$ cat src/rtl/aud_pkg.sv
// ---------------------------------------------------------------------------
// aud_pkg
// Shared widths and the player state encoding for the SRAM-to-codec audio
// player.
//   AUD_DW      : sample word width (bits shifted per LRC-high phase)
//   AUD_AW      : SRAM word address width
//   aud_state_e : player states
// ---------------------------------------------------------------------------
package aud_pkg;

  localparam int AUD_DW = 16;
  localparam int AUD_AW = 20;

  typedef enum logic [2:0] {
    IDLE,   // not playing, address parked at 0
    WAIT,   // waiting for the next LRC rise
    SHIFT,  // serialising one word
    GAP,    // word done, waiting for LRC to drop before re-arming
    PAUSE   // playback suspended, address held
  } aud_state_e;

endpackage

$ cat src/rtl/aud_player_if.sv
// ---------------------------------------------------------------------------
// aud_player_if
// Control, codec and SRAM signals of the audio player, bundled.
//   i_daclrck   : codec DAC LR clock (transmit while high)
//   i_start     : start / resume (level)
//   i_pause     : pause request
//   i_stop      : abort playback
//   i_end_addr  : last SRAM word to play, inclusive
//   i_sram_data : SRAM read data for o_sram_addr (same cycle)
//   o_sram_addr : SRAM word address
//   o_aud_dacdat: serial data to the codec
//   o_playing   : high in WAIT, SHIFT and GAP
//   o_done      : one-cycle pulse when the final word finishes
// Modports: master = controller/codec/SRAM side, slave = the player.
// ---------------------------------------------------------------------------
interface aud_player_if;
  import aud_pkg::*;

  logic              i_daclrck;
  logic              i_start;
  logic              i_pause;
  logic              i_stop;
  logic [AUD_AW-1:0] i_end_addr;
  logic [AUD_DW-1:0] i_sram_data;
  logic [AUD_AW-1:0] o_sram_addr;
  logic              o_aud_dacdat;
  logic              o_playing;
  logic              o_done;

  modport master (
    output i_daclrck, i_start, i_pause, i_stop, i_end_addr, i_sram_data,
    input  o_sram_addr, o_aud_dacdat, o_playing, o_done
  );

  modport slave (
    input  i_daclrck, i_start, i_pause, i_stop, i_end_addr, i_sram_data,
    output o_sram_addr, o_aud_dacdat, o_playing, o_done
  );

endinterface

$ cat src/rtl/aud_tx_shifter.sv
// ---------------------------------------------------------------------------
// aud_tx_shifter
// Parallel-load, MSB-first serialiser with a bit counter.
//   clk, rst : bit clock, asynchronous active-high reset
//   load     : capture data; its MSB is presented right after this edge
//   abort    : drop the current word immediately
//   data     : parallel word
//   busy     : a word is being presented
//   last     : the LSB is currently presented (word finishes on next edge)
//   msb      : current bit (only meaningful while busy)
// ---------------------------------------------------------------------------
module aud_tx_shifter
  import aud_pkg::*;
#(
  parameter int DATA_W = AUD_DW
) (
  input  logic              clk,
  input  logic              rst,
  input  logic              load,
  input  logic              abort,
  input  logic [DATA_W-1:0] data,
  output logic              busy,
  output logic              last,
  output logic              msb
);

  localparam int CNT_W = $clog2(DATA_W);

  logic [DATA_W-1:0] sreg;
  logic [CNT_W-1:0]  cnt;

  assign last = busy && (cnt == CNT_W'(DATA_W - 1));
  assign msb  = sreg[DATA_W-1];

  always_ff @(posedge clk or posedge rst) begin
    if (rst) begin
      sreg <= '0;
      cnt  <= '0;
      busy <= 1'b0;
    end else if (abort) begin
      sreg <= '0;
      cnt  <= '0;
      busy <= 1'b0;
    end else if (load) begin
      sreg <= data;
      cnt  <= '0;
      busy <= 1'b1;
    end else if (busy) begin
      if (last) begin
        sreg <= '0;
        cnt  <= '0;
        busy <= 1'b0;
      end else begin
        sreg <= sreg << 1;
        cnt  <= cnt + CNT_W'(1);
      end
    end
  end

endmodule

$ cat src/rtl/aud_player.sv
// ---------------------------------------------------------------------------
// aud_player
// Streams 16-bit words from SRAM address 0..end_addr to a codec DAC, one word
// per LRC-high phase, MSB first, starting on the BCLK edge that sees LRC rise.
//   i_clk : codec bit clock (BCLK), all logic on posedge
//   i_rst : asynchronous active-high reset
//   bus   : aud_player_if.slave (control, codec and SRAM signals)
// Build option: define AUD_PLAYER_LOOP_EN to replay continuously; the final
// word still pulses o_done and rewinds the address, but playback carries on
// via GAP instead of returning to IDLE.
// ---------------------------------------------------------------------------
module aud_player
  import aud_pkg::*;
(
  input  logic         i_clk,
  input  logic         i_rst,
  aud_player_if.slave  bus
);

  aud_state_e        state, state_n;
  logic [AUD_AW-1:0] addr, addr_n;
  logic [AUD_AW-1:0] end_lat;
  logic              done_q, done_n;
  logic              pend, pend_n;   // pause seen mid-word, applied at word end
  logic              lrc_prev;
  logic              lrc_rise;
  logic              load, abort, latch_end;
  logic              busy, last, msb;
  logic              pause_now;

  assign lrc_rise  = bus.i_daclrck && !lrc_prev;
  assign pause_now = pend || bus.i_pause;

  aud_tx_shifter #(.DATA_W(AUD_DW)) u_shift (
    .clk   (i_clk),
    .rst   (i_rst),
    .load  (load),
    .abort (abort),
    .data  (bus.i_sram_data),
    .busy  (busy),
    .last  (last),
    .msb   (msb)
  );

  always_ff @(posedge i_clk or posedge i_rst) begin
    if (i_rst) begin
      state    <= IDLE;
      addr     <= '0;
      done_q   <= 1'b0;
      pend     <= 1'b0;
      lrc_prev <= 1'b0;
    end else begin
      state    <= state_n;
      addr     <= addr_n;
      done_q   <= done_n;
      pend     <= pend_n;
      lrc_prev <= bus.i_daclrck;
    end
  end

  // End address is a data latch; it is only compared after a start.
  always_ff @(posedge i_clk) begin
    if (latch_end) end_lat <= bus.i_end_addr;
  end

  always_comb begin
    state_n   = state;
    addr_n    = addr;
    done_n    = 1'b0;
    pend_n    = pend;
    load      = 1'b0;
    abort     = 1'b0;
    latch_end = 1'b0;
    if (bus.i_stop) begin
      state_n = IDLE;
      addr_n  = '0;
      pend_n  = 1'b0;
      abort   = 1'b1;
    end else begin
      unique case (state)
        IDLE: begin
          if (!bus.i_pause && bus.i_start) begin
            state_n   = WAIT;
            addr_n    = '0;
            latch_end = 1'b1;
          end
        end
        WAIT: begin
          if (bus.i_pause) begin
            state_n = PAUSE;
          end else if (lrc_rise) begin
            state_n = SHIFT;
            load    = 1'b1;
          end
        end
        SHIFT: begin
          if (bus.i_pause) pend_n = 1'b1;
          if (last) begin
            pend_n = 1'b0;
            if (addr == end_lat) begin
              done_n = 1'b1;
              addr_n = '0;
`ifdef AUD_PLAYER_LOOP_EN
              state_n = pause_now ? PAUSE : GAP;
`else
              state_n = IDLE;
`endif
            end else begin
              addr_n  = addr + AUD_AW'(1);
              state_n = pause_now ? PAUSE : GAP;
            end
          end
        end
        GAP: begin
          if (bus.i_pause) begin
            state_n = PAUSE;
          end else if (!bus.i_daclrck) begin
            state_n = WAIT;
          end
        end
        PAUSE: begin
          if (!bus.i_pause && bus.i_start) state_n = WAIT;
        end
        default: state_n = IDLE;
      endcase
    end
  end

  assign bus.o_sram_addr  = addr;
  assign bus.o_aud_dacdat = busy && msb;
  assign bus.o_playing    = (state == WAIT) || (state == SHIFT) || (state == GAP);
  assign bus.o_done       = done_q;

endmodule
$ cat src/flat_wrapper.sv
// flat-port wrapper written by rule: the top's interface ports become plain ports
module aud_player_flat import aud_pkg::*;
  (i_clk, i_rst, bus_i_daclrck, bus_i_start, bus_i_pause, bus_i_stop, bus_i_end_addr, bus_i_sram_data, bus_o_sram_addr, bus_o_aud_dacdat, bus_o_playing, bus_o_done);
  aud_player_if bus_i ();
  input  logic i_clk;
  input  logic i_rst;
  input wire logic [$bits(bus_i.i_daclrck)-1:0] bus_i_daclrck;
  input wire logic [$bits(bus_i.i_start)-1:0] bus_i_start;
  input wire logic [$bits(bus_i.i_pause)-1:0] bus_i_pause;
  input wire logic [$bits(bus_i.i_stop)-1:0] bus_i_stop;
  input wire logic [$bits(bus_i.i_end_addr)-1:0] bus_i_end_addr;
  input wire logic [$bits(bus_i.i_sram_data)-1:0] bus_i_sram_data;
  output wire logic [$bits(bus_i.o_sram_addr)-1:0] bus_o_sram_addr;
  output wire logic [$bits(bus_i.o_aud_dacdat)-1:0] bus_o_aud_dacdat;
  output wire logic [$bits(bus_i.o_playing)-1:0] bus_o_playing;
  output wire logic [$bits(bus_i.o_done)-1:0] bus_o_done;
  assign bus_i.i_daclrck = bus_i_daclrck;
  assign bus_i.i_start = bus_i_start;
  assign bus_i.i_pause = bus_i_pause;
  assign bus_i.i_stop = bus_i_stop;
  assign bus_i.i_end_addr = bus_i_end_addr;
  assign bus_i.i_sram_data = bus_i_sram_data;
  assign bus_o_sram_addr = bus_i.o_sram_addr;
  assign bus_o_aud_dacdat = bus_i.o_aud_dacdat;
  assign bus_o_playing = bus_i.o_playing;
  assign bus_o_done = bus_i.o_done;
  aud_player u_core (.i_clk(i_clk), .i_rst(i_rst), .bus(bus_i));
endmodule
$ cat config.mk
export PLATFORM = asap7
export DESIGN_NAME = aud_player_flat
export DESIGN_NICKNAME = d
export VERILOG_FILES = /design/src/rtl/aud_pkg.sv /design/src/rtl/aud_player_if.sv /design/src/rtl/aud_tx_shifter.sv /design/src/rtl/aud_player.sv /design/src/flat_wrapper.sv
export SDC_FILE = /design/constraint.sdc
export NUM_CORES = 1
export LEC_CHECK = 0
export BUFFER_PORTS_ARGS = -buffer_cell BUFx2_ASAP7_75t_R
export CAP_MARGIN = 20
export CELL_PAD_IN_SITES_DETAIL_PLACEMENT = 2
export CELL_PAD_IN_SITES_GLOBAL_PLACEMENT = 2
export CORE_MARGIN = 1
export CORE_UTILIZATION = 41
export CORNER = TC
export DETAILED_ROUTE_END_ITERATION = 12
export MAX_ROUTING_LAYER = M5
export PLACE_DENSITY_LB_ADDON = 0.1
export SETUP_SLACK_MARGIN = 20.0
export SLEW_MARGIN = 5
export SYNTH_ARGS = -nofsm -noshare
export SYNTH_HDL_FRONTEND = slang
export SYNTH_SLANG_ARGS = --single-unit
export TNS_END_PERCENT = 50
$ cat constraint.sdc
# times in ps, capacitances in fF
create_clock -name i_clk -period 940 [get_ports i_clk]
set_input_delay 188 -clock i_clk [delete_from_list [all_inputs] [get_ports i_clk]]
set_output_delay 188 -clock i_clk [all_outputs]
set_load 10 [all_outputs]
== After elaboration in Yosys (flattened, before gate mapping) ==
Index checks and enable logic that the tools add are counted.
Word-level totals
  register bits: 67
  bits of input ports: 42
  output and inout bits: 23
  logic and storage cells: 83
Cells by class
  add/subtract/negate cells: 2
  eq/ne operators: 11
  mux-type cells: 43
  reductions and logical operators: 18
Operators by type and width (number)
  $mux W20: 4
  $mux W16: 4
  $pmux W20 S2: 1
  $mux W3: 9
  $add A20 B1 Y20 const B: 1
  $eq A20 B20 Y1: 1
  $mux W1: 20
  $mux W4: 4
  $pmux W3 S4: 1
  $reduce_bool A3 Y1: 3
  $eq A3 B2 Y1 const B: 2
  $ne A3 B2 Y1 const B: 2
  $add A4 B1 Y4 const B: 1
  $eq A4 B4 Y1 const B: 1
  $logic_and A1 B1 Y1: 4
  $ne A4 B3 Y1 const B: 1
  $ne A4 B4 Y1 const B: 1
  $reduce_and A4 Y1: 1
  $eq A3 B1 Y1 const B: 1
  $eq A3 B3 Y1 const B: 1
  $logic_not A3 Y1: 1
  $logic_or A1 B1 Y1: 3
  $ne A3 B1 Y1 const B: 1
  $reduce_and A3 Y1: 1
  4 further kinds: 5

== Longest topological paths before layout ==
Gate-level depths: netlist of run 1.
  depth in word-level cells: 8
  mapped depth: 7
  gate-level depth less buffers: 5

== Modules after synthesis ==
From an unflattened synthesis of run 1, not the netlist that was laid out.
Second synthesis, totals
  cells, all modules: 382
  area total of the unflattened synthesis: 54.573 um2
By module, submodules not included
  aud_player: times used 1, cells each 253, area each 35.663 um2
  aud_tx_shifter: times used 1, cells each 129, area each 18.910 um2

== Worst setup path after synthesis of run 1 ==
Ideal clock, no wire load.
  path type: input port to flip-flop
  start point: input bus_i_stop
  end point: register u_core.addr[15], in the netlist u_core.bus.o_sram_addr[15]
  setup time: 8.5 ps
  data arrival time: 418.6 ps
  data required time: 931.5 ps
  slack: 512.9 ps
  cell stages on the path: 7
  path buffers: 2
  cell sequence: BUFx2 -> INVx1 -> OA211x2 -> OR5x1 -> BUFx6f -> OR3x1 -> OA211x2
Between the ends
  longest elaborated chain between the ends: 2
  elaborated cells on any way between the ends: 5
RTL lines
  start, declared: RTL line flat_wrapper.sv:10  | input wire logic [$bits(bus_i.i_stop)-1:0] bus_i_stop;
  $ne A3 B2 Y1 (no line) or $reduce_bool A3 Y1 (tied branches)
  $reduce_and A3 Y1 (no line)
  end signal, assigned: RTL line aud_player.sv:54  | addr <= addr_n;
  end, declared: RTL line aud_player.sv:21  | logic [AUD_AW-1:0] addr, addr_n;
Several ways; a longest one is shown, not always the timed one.
A chain may end at the register's enable or synchronous reset.

== Worst setup path after layout of run 1 ==
  start point: input bus_i_stop
  end point: register u_core.addr[3], in the netlist u_core.bus.o_sram_addr[3]
Same word-level chain as after synthesis.

==> flow_metrics.py, run 1 <==
metrics = {
    "setup_path": {
        "ff2ff_path_depth": 5,
        "worstReg2RegStart": "u_core.u_shift.busy",
        "startpoint_type": "input pin",
        "crit_path_max_incr_delay_ps": 97,
        "r2r-end": "u_core.bus.o_sram_addr[6]",
        "crit_required_ps": 984,
        "worstPathMaxFanout": 29,
        "slowest_stage": "OR3x1",
        "path_cells": "BUFx2 > INVx1 > AND4x2 > OR3x1 > OR2x2 > OA211x2",
        "crit_start": "bus_i_stop",
        "worst-r2r-setup-slack_ps": 533,
        "worstSetupPathType": "in -> reg",
        "end_kind": "register",
        "worstPathArrival_ps": 502,
    },
    "yosys": {
        "synth_seq_area_share_pct": 43.9,
        "synth_common_cells": "47 x DFFASRHQNx1, 46 x INVx1, 32 x NAND2x1, 28 x OA21x2",
        "synth_async_sr_flop_share_pct": 70.1,
        "yosysWarnings": 1,
        "synth.area.top_cells": "DFFASRHQNx1 33%, DFFHQNx1 11%, XOR2x2 6.3%",
        "synthFlopType": "DFFASRHQNx1",
        "synth.most_common_cell": "DFFASRHQNx1",
        "synth_top_area_share_pct": 33.1,
        "yosysTopAreaCell": "DFFASRHQNx1",
        "syn_area_per_cell_um2": 0.140,
        "syn_area_um2": 53.9,
        "synth_cells": 384,
        "yosys_register_bits": 67,
        "synth_cell_types": 30,
    },
    "sta": {
        "holdWs_ps": 57.1,
        "setup_violations": 0,
        "fin_tns_setup_ps": 0,
        "fin_crit_ps": 459,
        "rsz0062_at_grt": "no",
        "clock_skew_ps": 3.71,
        "worstMarginPinSlew_ps": 213,
        "finalHoldViolCount": 0,
        "clock.fmax_mhz": 2180,
        "fin_crit_sh_pct": 48.8,
        "maxSlewHeadroom_pct": 33.4,
        "maxSlewViolCount": 0,
    },
    "floorplan": {
        "die_h_um": 13.5,
        "start_util_pct": 41.7,
        "die_x_um": 13.5,
        "dieArea_um2": 181,
        "ios": 65,
        "core_region_area_um2": 129,
        "rows": 42,
    },
    "finish": {
        "n_fill_cell": 847,
        "drive_gt1_share_pct": 38.9,
        "areaGrowthSynthToFinish_pct": 16.9,
        "n_antenna_cell": 0,
        "seqCellArea_um2": 23.6,
        "fin_nets": 523,
        "multiInputGateArea_um2": 26.2,
    },
    "run": {
        "max_cap_viol_count": 0,
    },
    "drt": {
        "vias": 3824,
        "first_pass_iters": 4,
        "wirelength_um": 1170,
        "wl_m4_um": 41,
        "viasPerCell": 6.71,
        "drtIter0Drc": 97,
        "drtAntennaViolNets": 0,
        "wl_m2_um": 485,
        "wl_per_cell_um": 2.04,
        "drc": 0,
        "m3_length_um": 601,
    },
    "clocking": {
        "post_cts.repair.setup_buffers": 0,
        "clkTransAtPathRegs_ps": 22,
        "numCtsBuffers": 9,
        "clk_latency_ps": 63,
        "cts-root-buf": "BUFx4",
        "cts_sinks": 67,
        "holdBufCountCts": 0,
        "ctsResizeCount": 0,
        "clock_path_buffers": 2,
        "cts_tree": "built",
        "htreeDepth": 3,
    },
    "worst_hold_path": {
        "min-delay-start": "u_core.u_shift.sreg[13]",
        "hold_path_end": "u_core.u_shift.sreg[13]",
        "hold_class": "reg -> reg",
        "hold_path_depth": 1,
    },
    "pwr": {
        "ir_drop_mv": 1.35,
        "p_per_area_nw_per_um2": 4350,
        "leakagePower_nw": 47.2,
    },
    "placement": {
        "port_buffers": 64,
        "place_congestion": 0.541,
        "dp_hpwl_um": 864,
    },
    "global_routing": {
        "overflow": 0,
        "grt_pass1_vias": 3872,
        "grt_first_pass_wirelength_um": 1890,
        "grt_max_degree": 48,
        "grtUsageTotal_pct": 10.8,
    },
    "run_status": {
        "status": "complete, no violations",
    },
}
layout make-up:
class | instances | area share (%)
inverter | 46 | 3.22
clock inverter | 3 | 0.347
tie | 47 | 3.26
multi-input combinational | 245 | 41.6
sequential | 67 | 37.5
clock buffer | 13 | 2.62
timing repair buffer | 65 | 7.55
tap | 84 | 3.89
metrics by stage:
stage | util, % | instances | cell area, um^2 | setup slack (ps) | power, mW
2_1_floorplan | - | 430 | 55.9 | 513 | 0.201
3_3_place_gp | 47.3 | 554 | 61.1 | 422 | 0.211
3_5_place_dp | 47.3 | 554 | 61.1 | 414 | 0.212
4_1_cts | 48.7 | 570 | 63.0 | 485 | 0.276
5_1_grt | 48.7 | 570 | 63.0 | 471 | 0.285
6_report | 48.7 | 570 | 63.0 | 481 | 0.274
routing by layer:
layer / track usage, % / vias up / share of wire [%]
M1: - / 1472 / -
M2: 17.9 / 2169 / 42
M3: 17.4 / 141 / 52
M4: 1.69 / 42 / 3.5
M5: 3.11 / 0 / 3.1
M6: - / 0 / 0
M7: - / - / 0
worst max-delay path: cells and delay by family:
family / cells / cell delay (ps)
AND/OR/NAND/NOR: 3 / 205
buffers and inverters: 2 / 73
AO/OA/AOI/OAI: 1 / 27
sequential cells by signal, indices dropped and copies added, names as in the netlist, 3 cells and up:
signal,flops
u_core.end_lat,20
u_core.state,3
u_core.bus.o_sram_addr,20
u_core.u_shift.cnt,4
u_core.u_shift.sreg,16
logic make-up (layout without fill, tap and decap cells):
kind of cell | count (synthesis) | count (layout) | synth area share (%)
DFF | 67 | 67 | 43.9
buffers and inverters | 71 | 127 | 7.42
and+or+nand+nor | 127 | 127 | 21.7
xor gates and xnor gates | 24 | 24 | 7.14
other | 1 | 47 | 0.0812
AOI/OAI and AO/OA | 94 | 94 | 19.8
worst max-delay path by stage:
| stage | endpoint | slack, ps | depth (start not counted) |
|---|---|---|---|
| 6_report | u_core.bus.o_sram_addr[3] | 481 | 6 |
| 5_1_grt | u_core.bus.o_sram_addr[3] | 471 | 6 |
| 4_1_cts | u_core.bus.o_sram_addr[3] | 485 | 6 |
| 3_5_place_dp | u_core.bus.o_sram_addr[3] | 414 | 6 |
| 3_3_place_gp | u_core.bus.o_sram_addr[3] | 422 | 6 |
| 2_1_floorplan | u_core.bus.o_sram_addr[15] | 513 | 7 |
placed cells by master (no fill, tap or decap), types with 18 or more instances in the layout:
cell and instances:
OR2x2 18, INVx1 45, OA211x2 22, OA21x2 28, NAND2x1 32, TIEHIx1 47, DFFHQNx1 20, AND3x1 18
OR3x1 19, DFFASRHQNx1 47, OAI21x1 19, BUFx2 64, XOR2x2 21
where the power goes:
group          total (mW)  internal [mW]  switching, mW  leakage (nW)
clock              0.0643         0.0334         0.0309          2.33
sequential          0.108         0.0899         0.0184          11.3
combinational       0.101         0.0545         0.0466          33.5
No activity file was read; power rests on OpenSTA's default activity.
==> run 2: changes to the inputs <==
--- a/config.mk
+++ b/config.mk
@@ -10,7 +10,7 @@
 export CELL_PAD_IN_SITES_DETAIL_PLACEMENT = 2
 export CELL_PAD_IN_SITES_GLOBAL_PLACEMENT = 2
 export CORE_MARGIN = 1
-export CORE_UTILIZATION = 41
+export CORE_UTILIZATION = 38
 export CORNER = TC
 export DETAILED_ROUTE_END_ITERATION = 12
 export MAX_ROUTING_LAYER = M5
==> constraint.sdc (replaced) <==
# times in ps, capacitances in fF
create_clock -name i_clk -period 481 [get_ports i_clk]
set_input_delay 96.2 -clock i_clk [delete_from_list [all_inputs] [get_ports i_clk]]
set_output_delay 96.2 -clock i_clk [all_outputs]
set_load 10 [all_outputs]
==> run 2 against run 1 <==
Net effect: cell count increased by 0.70%; clock skew increased by 0.44 ps; flip-flop and latch count unchanged; combinational power grew 100%; design area up 0.83%; worst hold slack got worse by 18 ps; power up 100%; worst setup slack worse by 390 ps; global-route usage down 0.64 points; utilization shrank 2.7 points.
==> flow_metrics.py, run 2 (synthesis gave the netlist of run 1 again) <==
metrics = {
    "placement": {
        "port_buffers": 64,
        "dp_hpwl_um": 866,
        "dpl_worst_slack_ps": 75.4,
        "place_congestion": 0.558,
    },
    "sta": {
        "fin_crit_ps": 385,
        "setup_violations": 0,
        "fin_crit_sh_pct": 80.0,
        "fin_tns_setup_ps": 0,
        "maxSlewHeadroom_pct": 31.4,
        "worstMarginPinSlew_ps": 219,
        "setup_slack_ps": 96.0,
        "finalHoldViolCount": 0,
        "rsz0062_at_grt": "no",
        "clock.fmax_mhz": 2600,
        "clock_skew_ps": 4.14,
        "maxSlewViolCount": 0,
    },
    "global_routing": {
        "grtUsageTotal_pct": 10.1,
        "grt_max_degree": 48,
        "grt_pass1_vias": 3874,
        "grt_first_pass_wirelength_um": 1910,
        "overflow": 0,
    },
    "setup_path": {
        "path_cells": "OR5x2 > AND4x2 > OR5x1 > OR3x1 > OA211x2",
        "worstSetupPathType": "reg -> reg",
        "worstReg2RegStart": "u_core.u_shift.busy",
        "crit_path_max_incr_delay_ps": 94,
        "cp_top_family": "simple AND/OR/NAND/NOR gates",
        "crit_required_ps": 539,
        "startpoint_type": "register",
        "worstPathArrival_ps": 443,
        "path_buf_inv": 0,
        "ff2ff_path_depth": 5,
        "worst-r2r-setup-slack_ps": 96,
        "worstPathMaxFanout": 12,
        "r2r-end": "u_core.bus.o_sram_addr[15]",
        "end_kind": "register",
        "slowest_stage": "DFFASRHQNx1",
        "crit_cells": 5,
    },
    "finish": {
        "final_cell_mix": "64 x BUFx2, 47 x DFFASRHQNx1, 47 x TIEHIx1",
        "final_common_cell": "BUFx2",
        "fin_nets": 525,
        "drive_gt1_share_pct": 39.1,
        "n_antenna_cell": 0,
        "areaGrowthSynthToFinish_pct": 17.9,
    },
    "drt": {
        "wl_per_cell_um": 2.08,
        "wirelength_um": 1190,
        "drc": 0,
        "vias": 3847,
        "wl_m2_um": 506,
        "wl_m4_um": 47,
        "first_pass_iters": 3,
        "drtAntennaViolNets": 0,
        "m3_length_um": 602,
        "viasPerCell": 6.70,
        "drtIter0Drc": 72,
    },
    "floorplan": {
        "core_region_area_um2": 138,
        "die_h_um": 13.9,
        "start_util_pct": 39.1,
        "ios": 65,
        "die_x_um": 13.9,
        "rows": 43,
        "dieArea_um2": 193,
    },
    "clocking": {
        "post_cts.repair.setup_buffers": 0,
        "holdBufCountCts": 0,
        "cts_sinks": 67,
        "cts-root-buf": "BUFx4",
        "clkTransAtPathRegs_ps": 22,
        "clock_path_buffers": 2,
        "cts_tree": "built",
        "ctsResizeCount": 0,
        "clk_latency_ps": 64,
        "numCtsBuffers": 9,
        "htreeDepth": 3,
    },
    "pwr": {
        "leakagePower_nw": 47.9,
        "p_total_mw": 0.555,
        "ir_drop_mv": 1.99,
        "p_per_area_nw_per_um2": 8740,
    },
    "worst_hold_path": {
        "hold_path_depth": 1,
        "min-delay-start": "bus_i_daclrck",
        "hold_class": "in -> reg",
        "hold_path_end": "u_core.lrc_prev",
    },
    "run_status": {
        "status": "complete, no violations",
    },
    "run": {
        "max_cap_viol_count": 0,
    },
}
-- run 2: changes by cell type in the layout (fill, tap and decap cells not counted), sizes merged --
cell	change
INV	-2
BUF	+4
-- run 2: metrics by stage --
step	utilization [%]	hold slack (ps)	cells	area, um^2
2_1_floorplan	-	56.0	430	55.9
3_3_place_gp	44.5	57.8	558	61.4
3_5_place_dp	44.5	58.1	558	61.4
4_1_cts	46.0	36.5	574	63.5
5_1_grt	46.0	34.3	574	63.5
6_report	46.0	39.0	574	63.5
-- run 2: how the worst max path moves through the flow --
stage                                  to  slack [ps]           startpoint
6_report       u_core.bus.o_sram_addr[15]          96  u_core.u_shift.busy
5_1_grt        u_core.bus.o_sram_addr[15]          88  u_core.u_shift.busy
3_3_place_gp   u_core.bus.o_sram_addr[15]          81           bus_i_stop
2_1_floorplan  u_core.bus.o_sram_addr[15]         146           bus_i_stop
3_5_place_dp   u_core.bus.o_sram_addr[15]          75           bus_i_stop
4_1_cts        u_core.bus.o_sram_addr[15]          97  u_core.u_shift.busy
-- run 2: power breakdown --
group	switching, mW	total (mW)	internal (mW)
Combinational	0.0953	0.204	0.109
Sequential	0.0324	0.208	0.176
Clock	0.0612	0.143	0.0815
Total	0.189	0.555	0.366
-- run 2: area by class of cell --
type	count	area (um^2)
Multi-Input combinational cell	245	26.2
Sequential cell	67	23.6
Inverter	46	2.03
Clock inverter	1	0.102
Clock buffer	15	2.06
Fill cell	921	74.4
Tap cell	86	2.51
Timing Repair Buffer	67	4.93
Tie cell	47	2.06
-- run 2: layer usage --
metal  GRT usage, %  part of all wire, %  vias to the layer above
M2             17.0                   42                     2200
M1                -                    -                     1476
M3             16.2                   50                      135
M4             1.87                  3.9                       36
M7                -                    0                        -
M6                -                    0                        0
M5             2.78                  3.1                        0
==> run 3: changes to the inputs <==
==> constraint.sdc (replaced) <==
# times in ps, capacitances in fF
create_clock -name i_clk -period 355 [get_ports i_clk]
set_input_delay 71 -clock i_clk [delete_from_list [all_inputs] [get_ports i_clk]]
set_output_delay 71 -clock i_clk [all_outputs]
set_load 10 [all_outputs]
==> run 3 against run 2 <==
Net effect: first-iteration DRC count increased by 18%; die area unchanged; utilization increased by 1.2 points; worst setup slack got worse by 67 ps; worst hold slack got worse by 25 ps; fmax increased by 18%; flip-flop and latch count unchanged; via count increased by 2.0%; clock power increased by 28%; critical path type unchanged; largest cell class unchanged.
==> flow_metrics.py, run 3 (synthesis gave the netlist of run 1 again) <==
metrics = {
    "run_status": {
        "status": "complete, no violations",
    },
    "pwr": {
        "p_per_area_nw_per_um2": 11500,
        "leakagePower_nw": 51.5,
        "internal-power_mw": 0.496,
        "swShare_pct": 34.0,
        "p_switching_mw": 0.256,
        "ir_drop_mv": 2.87,
        "p_seq_share_pct": 36.8,
        "combPwrFrac_pct": 38.9,
        "clkPwrFrac_pct": 24.3,
        "p_total_mw": 0.752,
    },
    "global_routing": {
        "overflow": 0,
        "grt_first_pass_wirelength_um": 1960,
        "grt_pass1_vias": 3881,
        "grt_max_degree": 48,
        "grtUsageTotal_pct": 10.4,
    },
    "sta": {
        "clock.fmax_mhz": 3070,
        "maxSlewHeadroom_pct": 32.9,
        "fin_crit_ps": 326,
        "finalHoldViolCount": 0,
        "maxSlewViolCount": 0,
        "clock_skew_ps": 4.32,
        "setup_violations": 0,
        "fin_crit_sh_pct": 91.7,
        "fin_tns_setup_ps": 0,
        "worstMarginPinSlew_ps": 215,
        "rsz0062_at_grt": "no",
        "holdWs_ps": 14.1,
    },
    "clocking": {
        "clk_latency_ps": 64,
        "cts_tree": "built",
        "holdBufCountCts": 0,
        "cts_sinks": 67,
        "clkTransAtPathRegs_ps": 23,
        "numCtsBuffers": 9,
        "cts-root-buf": "BUFx4",
        "clock_path_buffers": 2,
        "htreeDepth": 3,
    },
    "run": {
        "max_cap_viol_count": 0,
    },
    "floorplan": {
        "rows": 43,
        "start_util_pct": 39.1,
        "die_x_um": 13.9,
        "ios": 65,
        "die_h_um": 13.9,
        "dieArea_um2": 193,
        "core_region_area_um2": 138,
    },
    "finish": {
        "fin_nets": 543,
        "final_cell_mix": "64 x BUFx2, 47 x DFFASRHQNx1, 47 x TIEHIx1",
        "utilization_pct": 47.2,
        "areaGrowthSynthToFinish_pct": 20.9,
        "n_antenna_cell": 0,
        "final_common_cell": "BUFx2",
        "drive_gt1_share_pct": 41.5,
    },
    "setup_path": {
        "worst-r2r-setup-slack_ps": 29,
        "worstSetupPathType": "reg -> reg",
        "crit_path_max_incr_delay_ps": 80,
        "path_buf_inv": 0,
        "startpoint_type": "register",
        "ff2ff_path_depth": 5,
        "worstPathArrival_ps": 383,
        "end_kind": "register",
        "worstReg2RegStart": "u_core.bus.o_sram_addr[10]",
        "cp_top_family": "compound AO/OA/AOI/OAI gates",
        "slowest_stage": "DFFASRHQNx1",
        "worstPathMaxFanout": 20,
        "crit_required_ps": 412,
        "r2r-end": "u_core.bus.o_sram_addr[16]",
        "path_cells": "XOR2x2 > OR4x1 > OR5x1 > OA21x2 > OA211x2",
        "crit_cells": 5,
    },
    "placement": {
        "place_congestion": 0.549,
        "dp_hpwl_um": 881,
        "port_buffers": 64,
    },
    "drt": {
        "drtAntennaViolNets": 0,
        "drc": 0,
        "drtIter0Drc": 85,
        "vias": 3925,
        "viasPerCell": 6.63,
        "wl_per_cell_um": 2.02,
        "first_pass_iters": 4,
        "wirelength_um": 1200,
    },
    "worst_hold_path": {
        "hold_path_depth": 1,
        "hold_class": "in -> reg",
        "min-delay-start": "bus_i_daclrck",
        "hold_path_end": "u_core.lrc_prev",
    },
}
-- run 3: metal layers --
metal | up-vias | global-route usage, % | wire, um
M3 | 145 | 15.6 | 577
M1 | 1512 | - | -
M7 | - | - | 0
M5 | 0 | 2.38 | 31
M4 | 40 | 2.36 | 64
M6 | 0 | - | 0
M2 | 2228 | 18.6 | 522
-- run 3: layout make-up --
class                      count  area (um^2)
tap                           86         2.51
timing repair buffer          85         6.65
fill                         918         72.8
multi-input combinational    245         26.2
inverter                      46         2.03
sequential                    67         23.6
tie                           47         2.06
clock inverter                 2        0.146
clock buffer                  14         1.88
-- run 3: worst max path at each step --
stage / start / endpoint / slack [ps]
after floorplan: u_core.bus.o_sram_addr[3] / u_core.bus.o_sram_addr[15] / 25
after global placement: u_core.bus.o_sram_addr[3] / u_core.bus.o_sram_addr[15] / 30
after detailed placement: u_core.bus.o_sram_addr[3] / u_core.bus.o_sram_addr[15] / 31
after CTS: u_core.bus.o_sram_addr[3] / u_core.bus.o_sram_addr[15] / 25
after global routing: u_core.bus.o_sram_addr[10] / u_core.bus.o_sram_addr[16] / 21
final: u_core.bus.o_sram_addr[10] / u_core.bus.o_sram_addr[16] / 29
-- run 3: stage by stage --
stage               worst slack, ps  instances  instance area (um^2)
floorplan                      24.9        430                  55.9
global placement               30.5        573                  62.8
detailed placement             30.8        573                  62.8
CTS                            25.0        589                  64.8
global route                   21.2        592                  65.1
finish                         29.3        592                  65.1
-- run 3: power groups by stage --
stage	logic [mW]	clock network, mW	registers (mW)
2_1_floorplan	0.256	0	0.277
3_3_place_gp	0.289	0	0.284
3_5_place_dp	0.291	0	0.284
4_1_cts	0.293	0.186	0.278
5_1_grt	0.308	0.193	0.280
6_report	0.293	0.183	0.277
-- run 3: worst register-to-register path: cells and delay by family, from the launching register on --
| kind | cells | stage delay [ps] |
|---|---|---|
| compound gates | 2 | 107 |
| flops | 1 | 80 |
| simple gates | 2 | 96 |
| xor+xnor | 1 | 37 |
-- run 3: repair_timing --
item                                    CTS  global route
endpoints found under the setup margin    0            14
setup buffers                             0             3
resized for setup                         0             2
